This run uses the IHP SG13G2 PDK with a modified .lib file. The gates' delay, capacitance and power values were changed, so the results differ from those of the original IHP SG13G2. The other PDK files (.lef, .gds, wire RC) are unchanged.

`src/rtl/pifo_sched_pkg.sv`:
```
// Shared definitions for the PIFO scheduler: FSM encoding and drop counter constants.
package pifo_sched_pkg;

    typedef enum logic [1:0] {
        ST_EMPTY  = 2'd0,
        ST_SETTLE = 2'd1,
        ST_READY  = 2'd2
    } state_e;

    localparam int                        DROP_CNT_WIDTH = 16;
    localparam logic [DROP_CNT_WIDTH-1:0] DROP_CNT_MAX   = '1;

    // Saturating increment for the overflow drop counter.
    function automatic logic [DROP_CNT_WIDTH-1:0] drop_cnt_inc(
        input logic [DROP_CNT_WIDTH-1:0] cnt
    );
        return (cnt == DROP_CNT_MAX) ? cnt : cnt + 16'd1;
    endfunction

endpackage

```
`src/rtl/pifo_reg.sv`:
```
// PIFO storage: unsorted register file with valid bits, combinational min/max
// search, and a registered head that is invalidated whenever the contents change.
module pifo_reg #(
    parameter int L2_REG_WIDTH = 2,
    parameter int RANK_WIDTH   = 8,
    parameter int META_WIDTH   = 8
) (
    input  logic                  clk_i,
    input  logic                  rst_i,
    input  logic                  ins_i,
    input  logic                  rem_i,
    input  logic                  rep_i,
    input  logic [RANK_WIDTH-1:0] rank_i,
    input  logic [META_WIDTH-1:0] meta_i,
    output logic                  head_vld_o,
    output logic [RANK_WIDTH-1:0] head_rank_o,
    output logic [META_WIDTH-1:0] head_meta_o
);

    localparam int DEPTH = 2**L2_REG_WIDTH;

    logic [DEPTH-1:0]                 vld_q, vld_d;
    logic [DEPTH-1:0][RANK_WIDTH-1:0] rank_q, rank_d;
    logic [DEPTH-1:0][META_WIDTH-1:0] meta_q, meta_d;

    logic [L2_REG_WIDTH-1:0] min_idx, max_idx, free_idx;
    logic                    min_found, max_found, free_found;

    logic                  head_vld_q;
    logic [RANK_WIDTH-1:0] head_rank_q;
    logic [META_WIDTH-1:0] head_meta_q;

    // Locate min-rank, max-rank and first free slot; ties keep the lowest index.
    always_comb begin
        min_idx    = '0;
        max_idx    = '0;
        free_idx   = '0;
        min_found  = 1'b0;
        max_found  = 1'b0;
        free_found = 1'b0;
        for (int i = 0; i < DEPTH; i++) begin
            if (vld_q[i]) begin
                if (!min_found || rank_q[i] < rank_q[min_idx]) begin
                    min_idx   = L2_REG_WIDTH'(i);
                    min_found = 1'b1;
                end
                if (!max_found || rank_q[i] > rank_q[max_idx]) begin
                    max_idx   = L2_REG_WIDTH'(i);
                    max_found = 1'b1;
                end
            end else if (!free_found) begin
                free_idx   = L2_REG_WIDTH'(i);
                free_found = 1'b1;
            end
        end
    end

    // Next contents: insert+remove reuses the outgoing min slot, replace-max only if
    // the newcomer ranks strictly better than the current worst.
    always_comb begin
        vld_d  = vld_q;
        rank_d = rank_q;
        meta_d = meta_q;
        if (ins_i && rem_i) begin
            rank_d[min_idx] = rank_i;
            meta_d[min_idx] = meta_i;
        end else if (ins_i) begin
            vld_d[free_idx]  = 1'b1;
            rank_d[free_idx] = rank_i;
            meta_d[free_idx] = meta_i;
        end else if (rem_i) begin
            vld_d[min_idx] = 1'b0;
        end else if (rep_i && max_found && rank_i < rank_q[max_idx]) begin
            rank_d[max_idx] = rank_i;
            meta_d[max_idx] = meta_i;
        end
    end

    // Valid bits and head register; the head only refreshes on a quiet cycle.
    always_ff @(posedge clk_i) begin
        if (rst_i) begin
            vld_q       <= '0;
            head_vld_q  <= 1'b0;
            head_rank_q <= '0;
            head_meta_q <= '0;
        end else begin
            vld_q <= vld_d;
            if (ins_i || rem_i || rep_i) begin
                head_vld_q <= 1'b0;
            end else begin
                head_vld_q  <= min_found;
                head_rank_q <= rank_q[min_idx];
                head_meta_q <= meta_q[min_idx];
            end
        end
    end

    // Payload storage; qualified by vld_q so it needs no reset.
    always_ff @(posedge clk_i) begin
        rank_q <= rank_d;
        meta_q <= meta_d;
    end

    assign head_vld_o  = head_vld_q;
    assign head_rank_o = head_rank_q;
    assign head_meta_o = head_meta_q;

endmodule

```
`src/rtl/pifo_sched.sv`:
```
// PIFO scheduler: enqueue/dequeue handshakes, settle FSM, occupancy, burst guard.
// Optional feature macro PIFO_SCHED_DROP_EN: accept when full and replace/discard
// against the max-rank entry, counting each such event in drop_cnt_o.
module pifo_sched
    import pifo_sched_pkg::*;
#(
    parameter int L2_REG_WIDTH = 2,
    parameter int RANK_WIDTH   = 8,
    parameter int META_WIDTH   = 8,
    parameter int ENQ_BURST    = 4
) (
    input  logic                      clk_i,
    input  logic                      rst_i,
    input  logic                      enq_valid_i,
    output logic                      enq_ready_o,
    input  logic [RANK_WIDTH-1:0]     enq_rank_i,
    input  logic [META_WIDTH-1:0]     enq_meta_i,
    output logic                      deq_valid_o,
    input  logic                      deq_ready_i,
    output logic [RANK_WIDTH-1:0]     deq_rank_o,
    output logic [META_WIDTH-1:0]     deq_meta_o,
    output logic [L2_REG_WIDTH:0]     occupancy_o,
    output logic [DROP_CNT_WIDTH-1:0] drop_cnt_o
);

    localparam int DEPTH = 2**L2_REG_WIDTH;
    localparam int BW    = $clog2(ENQ_BURST + 1);

    state_e                state_q, state_d;
    logic [L2_REG_WIDTH:0] occ_q, occ_d;
    logic [BW-1:0]         burst_q, burst_d;

    logic head_vld, head_out_vld;
    logic full, guard, space_ok;
    logic enq_fire, deq_fire, ins, rem, rep;

    assign full = (occ_q == (L2_REG_WIDTH+1)'(DEPTH));

    // The head is only offered once the register has had a quiet cycle to settle.
    always_comb begin
        state_d      = state_q;
        head_out_vld = 1'b0;
        unique case (state_q)
            ST_EMPTY: begin
                if (enq_fire) state_d = ST_SETTLE;
            end
            ST_SETTLE: begin
                if (enq_fire || deq_fire) state_d = ST_SETTLE;
                else if (occ_q == '0)     state_d = ST_EMPTY;
                else                      state_d = ST_READY;
            end
            ST_READY: begin
                head_out_vld = head_vld;
                if (enq_fire || deq_fire) state_d = ST_SETTLE;
            end
            default: state_d = ST_EMPTY;
        endcase
    end

    assign deq_valid_o = !rst_i && head_out_vld;
    assign deq_fire    = deq_valid_o && deq_ready_i;

    // Starvation guard: after a full burst, one quiet cycle lets the head settle.
    assign guard = (burst_q == BW'(ENQ_BURST)) && (occ_q != '0) && deq_ready_i;

`ifdef PIFO_SCHED_DROP_EN
    assign space_ok = 1'b1;
`else
    assign space_ok = !full || deq_fire;
`endif

    assign enq_ready_o = !rst_i && !guard && space_ok;
    assign enq_fire    = enq_valid_i && enq_ready_o;

    // A full-register enqueue without a paired dequeue becomes a replace-or-discard.
    assign rem = deq_fire;
    assign rep = enq_fire && full && !deq_fire;
    assign ins = enq_fire && !rep;

    // Occupancy follows the net insert/remove of this cycle.
    always_comb begin
        occ_d = occ_q;
        if (ins && !rem)      occ_d = occ_q + 1'b1;
        else if (rem && !ins) occ_d = occ_q - 1'b1;
    end

    // Burst counter saturates at ENQ_BURST and clears on any cycle without an enqueue.
    always_comb begin
        burst_d = burst_q;
        if (!enq_fire)                       burst_d = '0;
        else if (burst_q != BW'(ENQ_BURST))  burst_d = burst_q + 1'b1;
    end

    // Control state registers.
    always_ff @(posedge clk_i) begin
        if (rst_i) begin
            state_q <= ST_EMPTY;
            occ_q   <= '0;
            burst_q <= '0;
        end else begin
            state_q <= state_d;
            occ_q   <= occ_d;
            burst_q <= burst_d;
        end
    end

`ifdef PIFO_SCHED_DROP_EN
    logic [DROP_CNT_WIDTH-1:0] drop_cnt_q;

    // Every full-register enqueue counts, whether it evicted the max or was discarded.
    always_ff @(posedge clk_i) begin
        if (rst_i)    drop_cnt_q <= '0;
        else if (rep) drop_cnt_q <= drop_cnt_inc(drop_cnt_q);
    end

    assign drop_cnt_o = drop_cnt_q;
`else
    assign drop_cnt_o = '0;
`endif

    pifo_reg #(
        .L2_REG_WIDTH (L2_REG_WIDTH),
        .RANK_WIDTH   (RANK_WIDTH),
        .META_WIDTH   (META_WIDTH)
    ) u_reg (
        .clk_i       (clk_i),
        .rst_i       (rst_i),
        .ins_i       (ins),
        .rem_i       (rem),
        .rep_i       (rep),
        .rank_i      (enq_rank_i),
        .meta_i      (enq_meta_i),
        .head_vld_o  (head_vld),
        .head_rank_o (deq_rank_o),
        .head_meta_o (deq_meta_o)
    );

    assign occupancy_o = occ_q;

endmodule

```
`config.mk`:
```
export PLATFORM = ihp-sg13g2
export DESIGN_NAME = pifo_sched
export DESIGN_NICKNAME = d
export VERILOG_FILES = /design/src/rtl/pifo_sched_pkg.sv /design/src/rtl/pifo_reg.sv /design/src/rtl/pifo_sched.sv
export SDC_FILE = /design/constraint.sdc
export NUM_CORES = 1
export LEC_CHECK = 0
export ABC_AREA = 1
export BUFFER_PORTS_ARGS = -buffer_cell sg13g2_buf_2
export CAP_MARGIN = 20
export CORE_MARGIN = 22
export CORE_UTILIZATION = 40
export DETAILED_ROUTE_END_ITERATION = 6
export LIB_FILES = /design/modified/sg13g2_stdcell_typ_1p20V_25C.lib
export PLACE_DENSITY_LB_ADDON = 0.08
export SLEW_MARGIN = 40
export SYNTH_ARGS = -nofsm -noshare
export SYNTH_HDL_FRONTEND = slang
export SYNTH_HIERARCHICAL = 1
export SYNTH_SLANG_ARGS = --single-unit
```
`constraint.sdc`:
```
create_clock -name clk_i -period 4.5 [get_ports clk_i]
set_input_delay 0.9 -clock clk_i [delete_from_list [all_inputs] [get_ports clk_i]]
set_output_delay 0.9 -clock clk_i [all_outputs]
set_load 0.01 [all_outputs]
```
`ihp-sg13g2_excerpts/config.mk`:
```
# Excerpt of ihp-sg13g2/config.mk
# The design's config.mk overrides what is set with ?=.
export DONT_USE_CELLS += \
sg13g2_lgcp_1 \
sg13g2_sighold \
sg13g2_slgcp_1 \
sg13g2_dfrbp_2
export MIN_ROUTING_LAYER    ?= Metal2
export MAX_ROUTING_LAYER    ?= Metal5
```
`ihp-sg13g2_excerpts/tech.lef`:
```
# Excerpt of ihp-sg13g2/lef/sg13g2_tech.lef
LAYER Metal1
  TYPE ROUTING ;
  DIRECTION HORIZONTAL ;
  PITCH 0.42 ;
  WIDTH 0.16 ;
END Metal1
LAYER Metal2
  TYPE ROUTING ;
  DIRECTION VERTICAL ;
  PITCH 0.48 ;
  WIDTH 0.20 ;
END Metal2
LAYER Metal3
  TYPE ROUTING ;
  DIRECTION HORIZONTAL ;
  PITCH 0.42 ;
  WIDTH 0.20 ;
END Metal3
LAYER Metal4
  TYPE ROUTING ;
  DIRECTION VERTICAL ;
  PITCH 0.48 ;
  WIDTH 0.20 ;
END Metal4
LAYER Metal5
  TYPE ROUTING ;
  DIRECTION HORIZONTAL ;
  PITCH 0.42 ;
  WIDTH 0.20 ;
END Metal5
# Excerpt of ihp-sg13g2/lef/sg13g2_stdcell.lef
SITE CoreSite
  CLASS CORE ;
  SIZE 0.48 BY 3.78 ;
END CoreSite
```
`ihp-sg13g2_excerpts/setRC.tcl`:
```
# Excerpt of ihp-sg13g2/setRC.tcl
# kohm/um and pF/um, for estimates until the routed wires are extracted.
set_layer_rc -layer Metal2 -resistance 2.53519E-03 -capacitance 1.69121E-04
set_layer_rc -layer Metal3 -resistance 1.54329E-03 -capacitance 1.82832E-04
set_layer_rc -layer Metal4 -resistance 6.31424E-04 -capacitance 1.66454E-04
set_layer_rc -layer Metal5 -resistance 6.84051E-04 -capacitance 8.57431E-05
set_wire_rc -signal -resistance 2.07259E-03 -capacitance 1.73072E-04
set_wire_rc -clock -resistance 2.48603E-03 -capacitance 1.44812E-04
```
`ihp-sg13g2_excerpts/modified/cells.lib`:
```
/* modified .lib (not the original values) */
/* An excerpt, not the whole library; the values are the modified ones that the flow read. It holds,
   for a selection of cell families, the type with the most total area after synthesis. It also
   covers part of the worst setup path after synthesis. Delay tables are given for some arcs of that
   path, cut to the rows and columns near its slews and loads. Of an arc's conditions, only those
   that set its delay on the path are kept. Further tables are examples, with their first few index
   points only. Other cells, attributes and tables are omitted. */
/* /design/modified/sg13g2_stdcell_typ_1p20V_25C.lib (modified) */
library (sg13g2_stdcell_typ_1p20V_25C) {
  delay_model : table_lookup;
  capacitive_load_unit (1,pf);
  leakage_power_unit : "1pW";
  time_unit : "1ns";
  voltage_unit : "1V";
  input_threshold_pct_fall : 50;
  input_threshold_pct_rise : 50;
  nom_voltage : 1.2;
  output_threshold_pct_fall : 50;
  output_threshold_pct_rise : 50;
  slew_lower_threshold_pct_fall : 20;
  slew_lower_threshold_pct_rise : 20;
  slew_upper_threshold_pct_fall : 80;
  slew_upper_threshold_pct_rise : 80;
  power_lut_template (POWER_7x7ds1) {
    variable_1 : input_transition_time;
    variable_2 : total_output_net_capacitance;
  }
  lu_table_template (TIMING_DELAY_7x7ds1) {
    variable_1 : input_net_transition;
    variable_2 : total_output_net_capacitance;
  }
  power_lut_template (passive_POWER_7x1ds1) {
    variable_1 : input_transition_time;
  }
  cell (sg13g2_a21oi_2) {
    area : 14.5152;
    cell_leakage_power : 155.683;
    pin (Y) {
      direction : "output";
      function : "!((A1*A2)+B1)";
      max_capacitance : 0.6;
    }
    pin (A1) {
      direction : "input";
      capacitance : 0.00499921;
    }
    pin (A2) {
      direction : "input";
      capacitance : 0.00522904;
    }
    pin (B1) {
      direction : "input";
      capacitance : 0.00485049;
    }
  }
  cell (sg13g2_a22oi_1) {
    area : 10.8486;
    pin (Y) {
      direction : "output";
      function : "!((A1*A2)+(B1*B2))";
      max_capacitance : 0.3;
      timing () {
        related_pin : "A1";
        timing_sense : negative_unate;
        timing_type : combinational;
        when : "(A2 * B1)";
        cell_rise (TIMING_DELAY_7x7ds1) {
          index_1 ("0.0186, 0.0966, 0.174");
          index_2 ("0.001, 0.0234");
          values ( \
            "0.052453, 0.179983", \
            "0.0795672, 0.21229", \
            "0.095691, 0.239182" \
          );
        }
      }
    }
    pin (A1) {
      direction : "input";
      capacitance : 0.0026691;
    }
    pin (A2) {
      direction : "input";
      capacitance : 0.00266229;
    }
    pin (B1) {
      direction : "input";
      capacitance : 0.00261257;
    }
    pin (B2) {
      direction : "input";
      capacitance : 0.00259324;
    }
  }
  cell (sg13g2_and2_1) {
    area : 9.072;
    cell_leakage_power : 86.6943;
    pin (X) {
      direction : "output";
      function : "(A*B)";
      max_capacitance : 0.3;
      timing () {
        related_pin : "A";
        timing_sense : positive_unate;
        timing_type : combinational;
        cell_rise (TIMING_DELAY_7x7ds1) {
          index_1 ("0.0186, 0.0966, 0.174");
          index_2 ("0.001, 0.0234");
          values ( \
            "0.0808829, 0.1648", \
            "0.120154, 0.205259", \
            "0.145925, 0.232038" \
          );
        }
      }
    }
    pin (A) {
      direction : "input";
      capacitance : 0.00279682;
    }
    pin (B) {
      direction : "input";
      capacitance : 0.00278973;
    }
  }
  cell (sg13g2_buf_16) {
    area : 45.36;
    cell_leakage_power : 886.65;
    pin (X) {
      direction : "output";
      function : "A";
      max_capacitance : 4.8;
    }
    pin (A) {
      direction : "input";
      capacitance : 0.0223354;
    }
  }
  cell (sg13g2_buf_8) {
    area : 23.5872;
    pin (X) {
      direction : "output";
      function : "A";
      max_capacitance : 2.4;
      timing () {
        related_pin : "A";
        timing_sense : positive_unate;
        timing_type : combinational;
        cell_fall (TIMING_DELAY_7x7ds1) {
          index_1 ("0.0186, 0.0966");
          index_2 ("0.001, 0.1872");
          values ( \
            "0.105278, 0.214735", \
            "0.167331, 0.278808" \
          );
        }
      }
    }
    pin (A) {
      direction : "input";
      capacitance : 0.0112212;
    }
  }
  cell (sg13g2_dfrbpq_1) {
    area : 48.9888;
    cell_leakage_power : 306.31;
    pin (Q) {
      direction : "output";
      function : "IQ";
      max_capacitance : 0.3;
      timing () {
        related_pin : "CLK";
        timing_sense : non_unate;
        timing_type : rising_edge;
        cell_rise (TIMING_DELAY_7x7ds1) {
          index_1 ("0.0186, 0.0966, 0.174");
          index_2 ("0.001, 0.0234");
          values ( \
            "0.157875, 0.223772", \
            "0.195822, 0.262299", \
            "0.221748, 0.288102" \
          );
        }
      }
    }
    pin (CLK) {
      direction : "input";
      capacitance : 0.00354519;
      internal_power () {
        rise_power (passive_POWER_7x1ds1) {
          index_1 ("0.0186, 0.0966");
          values ( \
            "0.00916884, 0.00884821" \
          );
        }
      }
    }
    pin (D) {
      direction : "input";
      capacitance : 0.00181711;
    }
    pin (RESET_B) {
      direction : "input";
      capacitance : 0.00651092;
    }
    ff (IQ,IQN) {
      clear : "RESET_B'";
      clocked_on : "CLK";
      next_state : "D";
    }
  }
  cell (sg13g2_inv_1) {
    area : 5.4432;
    cell_leakage_power : 35.2818;
    pin (Y) {
      direction : "output";
      function : "!(A)";
      max_capacitance : 0.3;
    }
    pin (A) {
      direction : "input";
      capacitance : 0.00355564;
    }
  }
  cell (sg13g2_inv_2) {
    area : 7.2576;
    pin (Y) {
      direction : "output";
      function : "!(A)";
      max_capacitance : 0.6;
      timing () {
        related_pin : "A";
        timing_sense : negative_unate;
        timing_type : combinational;
        cell_fall (TIMING_DELAY_7x7ds1) {
          index_1 ("0.0186, 0.0966");
          index_2 ("0.001, 0.0468");
          values ( \
            "0.0235318, 0.097467", \
            "0.0465366, 0.159459" \
          );
        }
      }
    }
    pin (A) {
      direction : "input";
      capacitance : 0.00703685;
    }
  }
  cell (sg13g2_nand2_1) {
    area : 7.2576;
    cell_leakage_power : 37.373;
    pin (Y) {
      direction : "output";
      function : "!(A*B)";
      max_capacitance : 0.3;
      timing () {
        related_pin : "A";
        timing_sense : negative_unate;
        timing_type : combinational;
        cell_rise (TIMING_DELAY_7x7ds1) {
          index_1 ("0.0186, 0.0966");
          index_2 ("0.001, 0.0234");
          values ( \
            "0.027716, 0.10597", \
            "0.0533208, 0.158006" \
          );
        }
      }
      internal_power () {
        related_pin : "B";
        rise_power (POWER_7x7ds1) {
          index_1 ("0.0186, 0.0966");
          index_2 ("0.001, 0.0234");
          values ( \
            "0.00161125, 0.00173311", \
            "0.00148524, 0.00162067" \
          );
        }
      }
    }
    pin (A) {
      direction : "input";
      capacitance : 0.00256848;
    }
    pin (B) {
      direction : "input";
      capacitance : 0.00265053;
    }
  }
  cell (sg13g2_nor2_1) {
    area : 7.2576;
    cell_leakage_power : 32.3402;
    pin (Y) {
      direction : "output";
      function : "!(A+B)";
      max_capacitance : 0.3;
      internal_power () {
        related_pin : "B";
        rise_power (POWER_7x7ds1) {
          index_1 ("0.0186, 0.0966");
          index_2 ("0.001, 0.0234, 0.039");
          values ( \
            "0.00145998, 0.00173305, 0.00173469", \
            "0.00140546, 0.0015675, 0.00159072" \
          );
        }
      }
    }
    pin (A) {
      direction : "input";
      capacitance : 0.00349678;
    }
    pin (B) {
      direction : "input";
      capacitance : 0.00335692;
    }
  }
  cell (sg13g2_nor3_1) {
    area : 9.072;
    pin (Y) {
      direction : "output";
      function : "!(A+B+C)";
      max_capacitance : 0.3;
      timing () {
        related_pin : "A";
        timing_sense : negative_unate;
        timing_type : combinational;
        cell_rise (TIMING_DELAY_7x7ds1) {
          index_1 ("0.0186, 0.0966");
          index_2 ("0.001, 0.0234");
          values ( \
            "0.0798373, 0.286626", \
            "0.106434, 0.315103" \
          );
        }
      }
    }
    pin (A) {
      direction : "input";
      capacitance : 0.00346263;
    }
    pin (B) {
      direction : "input";
      capacitance : 0.0034756;
    }
    pin (C) {
      direction : "input";
      capacitance : 0.00333357;
    }
  }
  cell (sg13g2_o21ai_1) {
    area : 9.072;
    cell_leakage_power : 44.324;
    pin (Y) {
      direction : "output";
      function : "!((A1+A2)*B1)";
      max_capacitance : 0.3;
      timing () {
        related_pin : "A1";
        timing_sense : negative_unate;
        timing_type : combinational;
        cell_rise (TIMING_DELAY_7x7ds1) {
          index_1 ("0.0186, 0.0966");
          index_2 ("0.001, 0.0234, 0.039");
          values ( \
            "0.100262, 0.33544, 0.496476", \
            "0.143022, 0.384048, 0.545508" \
          );
        }
      }
    }
    pin (A1) {
      direction : "input";
      capacitance : 0.00414701;
    }
    pin (A2) {
      direction : "input";
      capacitance : 0.00410894;
    }
    pin (B1) {
      direction : "input";
      capacitance : 0.00394784;
    }
  }
  cell (sg13g2_tiehi) {
    area : 7.2576;
    cell_leakage_power : 40.0656;
    pin (L_HI) {
      direction : "output";
      function : "1";
    }
  }
  cell (sg13g2_xnor2_1) {
    area : 14.5152;
    cell_leakage_power : 93.4882;
    pin (Y) {
      direction : "output";
      function : "!(A^B)";
      max_capacitance : 0.3;
      timing () {
        related_pin : "A";
        timing_sense : non_unate;
        timing_type : combinational;
        cell_rise (TIMING_DELAY_7x7ds1) {
          index_1 ("0.0186, 0.0966, 0.174");
          index_2 ("0.001, 0.0234, 0.039");
          values ( \
            "0.0772425, 0.264709, 0.392413", \
            "0.116352, 0.310388, 0.438608", \
            "0.140647, 0.349841, 0.479169" \
          );
        }
      }
    }
    pin (A) {
      direction : "input";
      capacitance : 0.00477852;
    }
    pin (B) {
      direction : "input";
      capacitance : 0.00432506;
    }
  }
}
```
(results with the modified .lib)
======== Cells and area after synthesis, for the excerpt's cell types ========
instances and area
  library cell      count  area of all instances (um2)
  dfrbpq_1          93     4556.0
  nor2_1            154    1117.7
  nand2_1           148    1074.1
  a21oi_2           73     1059.6
  o21ai_1           72     653.2
  buf_16            14     635.0
  nor3_1            68     616.9
  inv_1             110    598.8
  a22oi_1           16     173.6
  buf_8             7      165.1
  inv_2             9      65.3
  xnor2_1           2      29.0
  and2_1            2      18.1
  tiehi             2      14.5
  other types (20)  375    3848.3
  all cells         1145   14625.3

======== Cell delays on the worst setup path before layout ========
No wires, ideal clock.
launch
  path type ............................... flip-flop to flip-flop
  clock arrival at the launching flip-flop .. 0.0000 ns
arc by arc
  library cell    timing arc  edge in and out  slew at the input (ns)  load (pF)  cell delay (ns)
  dfrbpq_1        CLK to Q    rise to rise     0.0000                  0.0200     0.2047
  inv_1           A to Y      rise to fall     0.0911                  0.0027     0.0599
  a22oi_1         A1 to Y     fall to rise     0.0393                  0.0060     0.0887
  nand3_1         A to Y      rise to fall     0.0896                  0.0096     0.1502
  nor2_2          B to Y      fall to rise     0.1348                  0.0054     0.0774
  nand2_1         B to Y      rise to fall     0.0628                  0.0049     0.0810
  nand2_2         A to Y      fall to rise     0.0542                  0.0102     0.0541
  nand2_1         A to Y      rise to fall     0.0454                  0.0025     0.0547
  nand2_1         A to Y      fall to rise     0.0442                  0.0051     0.0519
  buf_4           A to X      rise to rise     0.0578                  0.0315     0.1952
  buf_8           A to X      rise to rise     0.0823                  0.0291     0.1635
  a21oi_1         A2 to Y     rise to fall     0.0513                  0.0062     0.0761
  (+16 left out)  -           -                -                       -          -
  a21oi_1         A1 to Y     rise to fall     0.0374                  0.0025     0.0516
  nand2_1         A to Y      fall to rise     0.0381                  0.0076     0.0590
  a21oi_2         A1 to Y     rise to fall     0.0599                  0.0110     0.0716
  buf_8           A to X      fall to fall     0.0565                  0.0352     0.1557
  nor2_2          B to Y      fall to rise     0.0498                  0.0191     0.1027
  nand2_1         A to Y      rise to fall     0.1031                  0.0100     0.1220
  a21oi_1         A1 to Y     fall to rise     0.0982                  0.0114     0.1333
  buf_8           A to X      rise to rise     0.1267                  0.0425     0.2003
  inv_2           A to Y      rise to fall     0.0650                  0.0257     0.0896
  buf_4           A to X      fall to fall     0.0708                  0.0542     0.2084
  nor3_1          A to Y      fall to rise     0.0938                  0.0066     0.1578
  nor2_2          A to Y      rise to fall     0.1294                  0.0018     0.0590
end of the path
  data arrival time ....................... 3.9724 ns
  data required time ...................... 4.3754 ns
  path slack .............................. 0.4030 ns

(results with the modified .lib)
==> results.py <==
metrics = {
    "logic_synthesis": {
        "synthTopCellsByCount": "nor2_1, nand2_1, a21oi_1, inv_1, dfrbpq_1",
        "synthXorXnorAreaFrac_pct": 0.198,
        "syn_inst": 1145,
        "muxShareOfSynthArea_pct": 0,
        "synthFlopType": "dfrbpq_1",
        "ys_seq_area_share_pct": 31.2,
        "synth_warnings": 4,
        "netlist.area_leader.share_pct": 31.2,
        "yosysUniqueCellTypes": 34,
        "yosys.area_share.simple_pct": 32.9,
        "yosysMostFrequentCell": "nor2_1",
        "mappedNetlistArea_um2": 14600,
        "synth_comb_area_leader": "simple AND/OR/NAND/NOR gates",
        "synth.avg_cell_area_um2": 12.8,
        "ys_seq_elements": 93,
        "synth-compound-area-share_pct": 21.3,
        "synthTopCellsByArea": "dfrbpq_1, nor2_1, nand2_1, a21oi_2, a21oi_1",
        "yosys.area.top_type": "dfrbpq_1",
    },
    "die": {
        "tap_cells": 0,
        "floorplan.die.height_um": 235,
        "io_pins": 57,
        "floorplan.die_area_um2": 55300,
        "initial_core_util_pct": 40.5,
        "coreArea_um2": 36100,
        "num_rows": 50,
        "fp.dieW_um": 235,
    },
    "clocking": {
        "clk_pin_slew_ns": 0.07,
        "htree_levels": 4,
        "cts.sinks": 93,
        "cts_tree": "built",
        "cts.path.max_buffers": 2,
        "hold_buffers": 0,
        "numCtsBuffers": 17,
        "cts-root-buf": "buf_8",
        "worstSkewPairLatency_ns": 0.62,
    },
    "placement": {
        "gp_congestion": 0.495,
        "dp_hpwl_um": 30500,
        "dp.cells": 1366,
        "dpl-instance-area_um2": 15800,
        "place.port_buffers": 40,
    },
    "setup_path": {
        "crit_fanout": 8,
        "crit_required_ns": 5.00,
        "slowest_delay_ns": 0.33,
        "start_kind": "flip-flop",
        "path_common_cell": "nor2_2",
        "critical_path_arrival_ns": 4.88,
        "critical_path_class": "flip-flop to flip-flop",
        "worst_setup_path_end_kind": "flip-flop",
        "slowest_stage": "buf_4",
    },
    "power_and_ir_drop": {
        "ir_worst_vdd_mv": 4.35,
        "power_density_nw_per_um2": 218,
        "p_leak_nw": 829,
    },
    "routing": {
        "drc": 0,
        "via_per_inst": 5.89,
        "num_vias": 8256,
        "totalWireLength_um": 37500,
        "drt-pass1-iter-count": 4,
        "dr.first_iter.drc_count": 381,
        "antenna_left": 0,
        "wl_per_cell_um": 26.8,
    },
    "final_layout": {
        "nets": 1421,
        "multi_input_area_um2": 8420,
        "final_cells": 1402,
        "stdcell_area_um2": 17500,
        "drive_above_1_share_pct": 26.6,
        "fillers": 2276,
        "synthToLayoutAreaGrowth_pct": 19.5,
        "diodes": 0,
        "area.sequential_um2": 4570,
    },
    "timing": {
        "slew_headroom_pct": 77.4,
        "finalSetupViolCount": 0,
        "finalCriticalPeriod_ns": 4.38,
        "min_period_over_period_pct": 97.4,
        "hold_viol_final": 0,
        "worst_pin_slew_ns": 0.567,
        "slew_viol_final": 0,
        "max_freq_ghz": 0.228,
        "fanout_violations": 1,
        "rsz0062_at_grt": "yes",
        "finClkSkew_ns": 0.00932,
    },
    "grt": {
        "grt-ovfl-total": 0,
        "grt_use_total_pct": 8.97,
        "antenna_found_initial": 0,
        "grt_max_degree": 17,
        "grt_pass1_wl_um": 56100,
        "first_global_vias": 8447,
    },
    "flow_run": {
        "cap_violations": 0,
    },
    "run_status": {
        "violations": "max-fanout violations",
        "run_status": "complete, but fails checks",
    },
    "min_path": {
        "hp-class": "flip-flop to flip-flop",
    },
}
==> layer usage <==
metal | track usage (%) | wire (um)
Metal4 | 0.0798 | 1230
Metal3 | 16.3 | 18500
Metal2 | 19.9 | 17800
Metal5 | 0 | 20
==> critical path, delay by kind of cell (launching register included) <==
kind / cells / cell delay, ns
AO/OA/AOI/OAI: 7 / 0.84
buffers and inverters: 4 / 0.78
flip-flops: 1 / 0.24
AND/OR/NAND/NOR: 24 / 2.41
==> through the flow <==
step                setup slack [ns]  power [W]  TNS, ns  hold WS [ns]  utilization, %
detailed placement            -0.150    0.00282    -3.87         0.272            43.8
global placement              -0.143    0.00282    -2.36         0.269            43.8
CTS                          0.00199    0.00371        0         0.291            46.4
floorplan                      0.403    0.00240        0         0.261               -
global route                  -0.231    0.00408   -11.56         0.306            48.4
finish                         0.116    0.00382        0         0.290            48.4
==> final cells by class <==
type / instances / area share, %
multi-input cells: 839 / 48.2
clock buffers: 17 / 4.29
flip-flops and latches: 93 / 26.1
inverters: 123 / 4.22
clock inverters: 3 / 0.0934
repair buffers: 217 / 12.5
tie cells: 110 / 4.57
==> cell families after synthesis <==
family,Yosys count
AOI/OAI and AO/OA,290
xor gates and xnor gates,2
buffers and inverters,210
DFF,93
other,3
and+or+nand+nor,547
==> timing repair <==
action / 4_1_cts / 5_1_grt
pin swaps: 7 / 59
resized for setup: 28 / 118
setup endpoints to repair: 44 / 81
setup buffers: 5 / 12
==> cell usage in the layout, fill, tap and decap left out, drive strengths merged <==
master  count
a22oi      16
nor3       88
inv       126
tielo      17
nor2b      11
a21oi     186
a21o       13
dfrbpq     93
tiehi      93
nand2     171
nor4        8
nand3      11
o21ai      72
a221oi      3
nor2      187
buf       234
and2        2
nand3b      3
nand2b      8
nand4      58
xnor2       2
==> sequential cells by signal (all words and copies together), names as in the netlist <==
name	count
u_reg/vld_q	4
u_reg/head_vld_o	1
state_q	2
u_reg/meta_q	32
burst_q	3
occupancy_o	3
u_reg/head_rank_o	8
u_reg/head_meta_o	8
u_reg/rank_q	32
==> power breakdown <==
group          internal [W]  total (W)  switching (W)
sequential          0.00127    0.00149       0.000215
clock              0.000537   0.000864       0.000327
combinational      0.000495    0.00147       0.000970
==> path summary, 6_finish.rpt <==
kind	start	endpoint	slack, ns	cells after the start
max	u_reg/rank_q[6]$_DFFE_PP_	u_reg/meta_q[2]$_DFFE_PP_	0.12	35
min	u_reg/meta_q[11]$_DFFE_PP_	u_reg/meta_q[11]$_DFFE_PP_	0.29	2
max reg2reg	u_reg/rank_q[6]$_DFFE_PP_	u_reg/meta_q[2]$_DFFE_PP_	0.12	35
min reg2reg	u_reg/meta_q[11]$_DFFE_PP_	u_reg/meta_q[11]$_DFFE_PP_	0.29	2
Power figures use the tool's default switching activity.
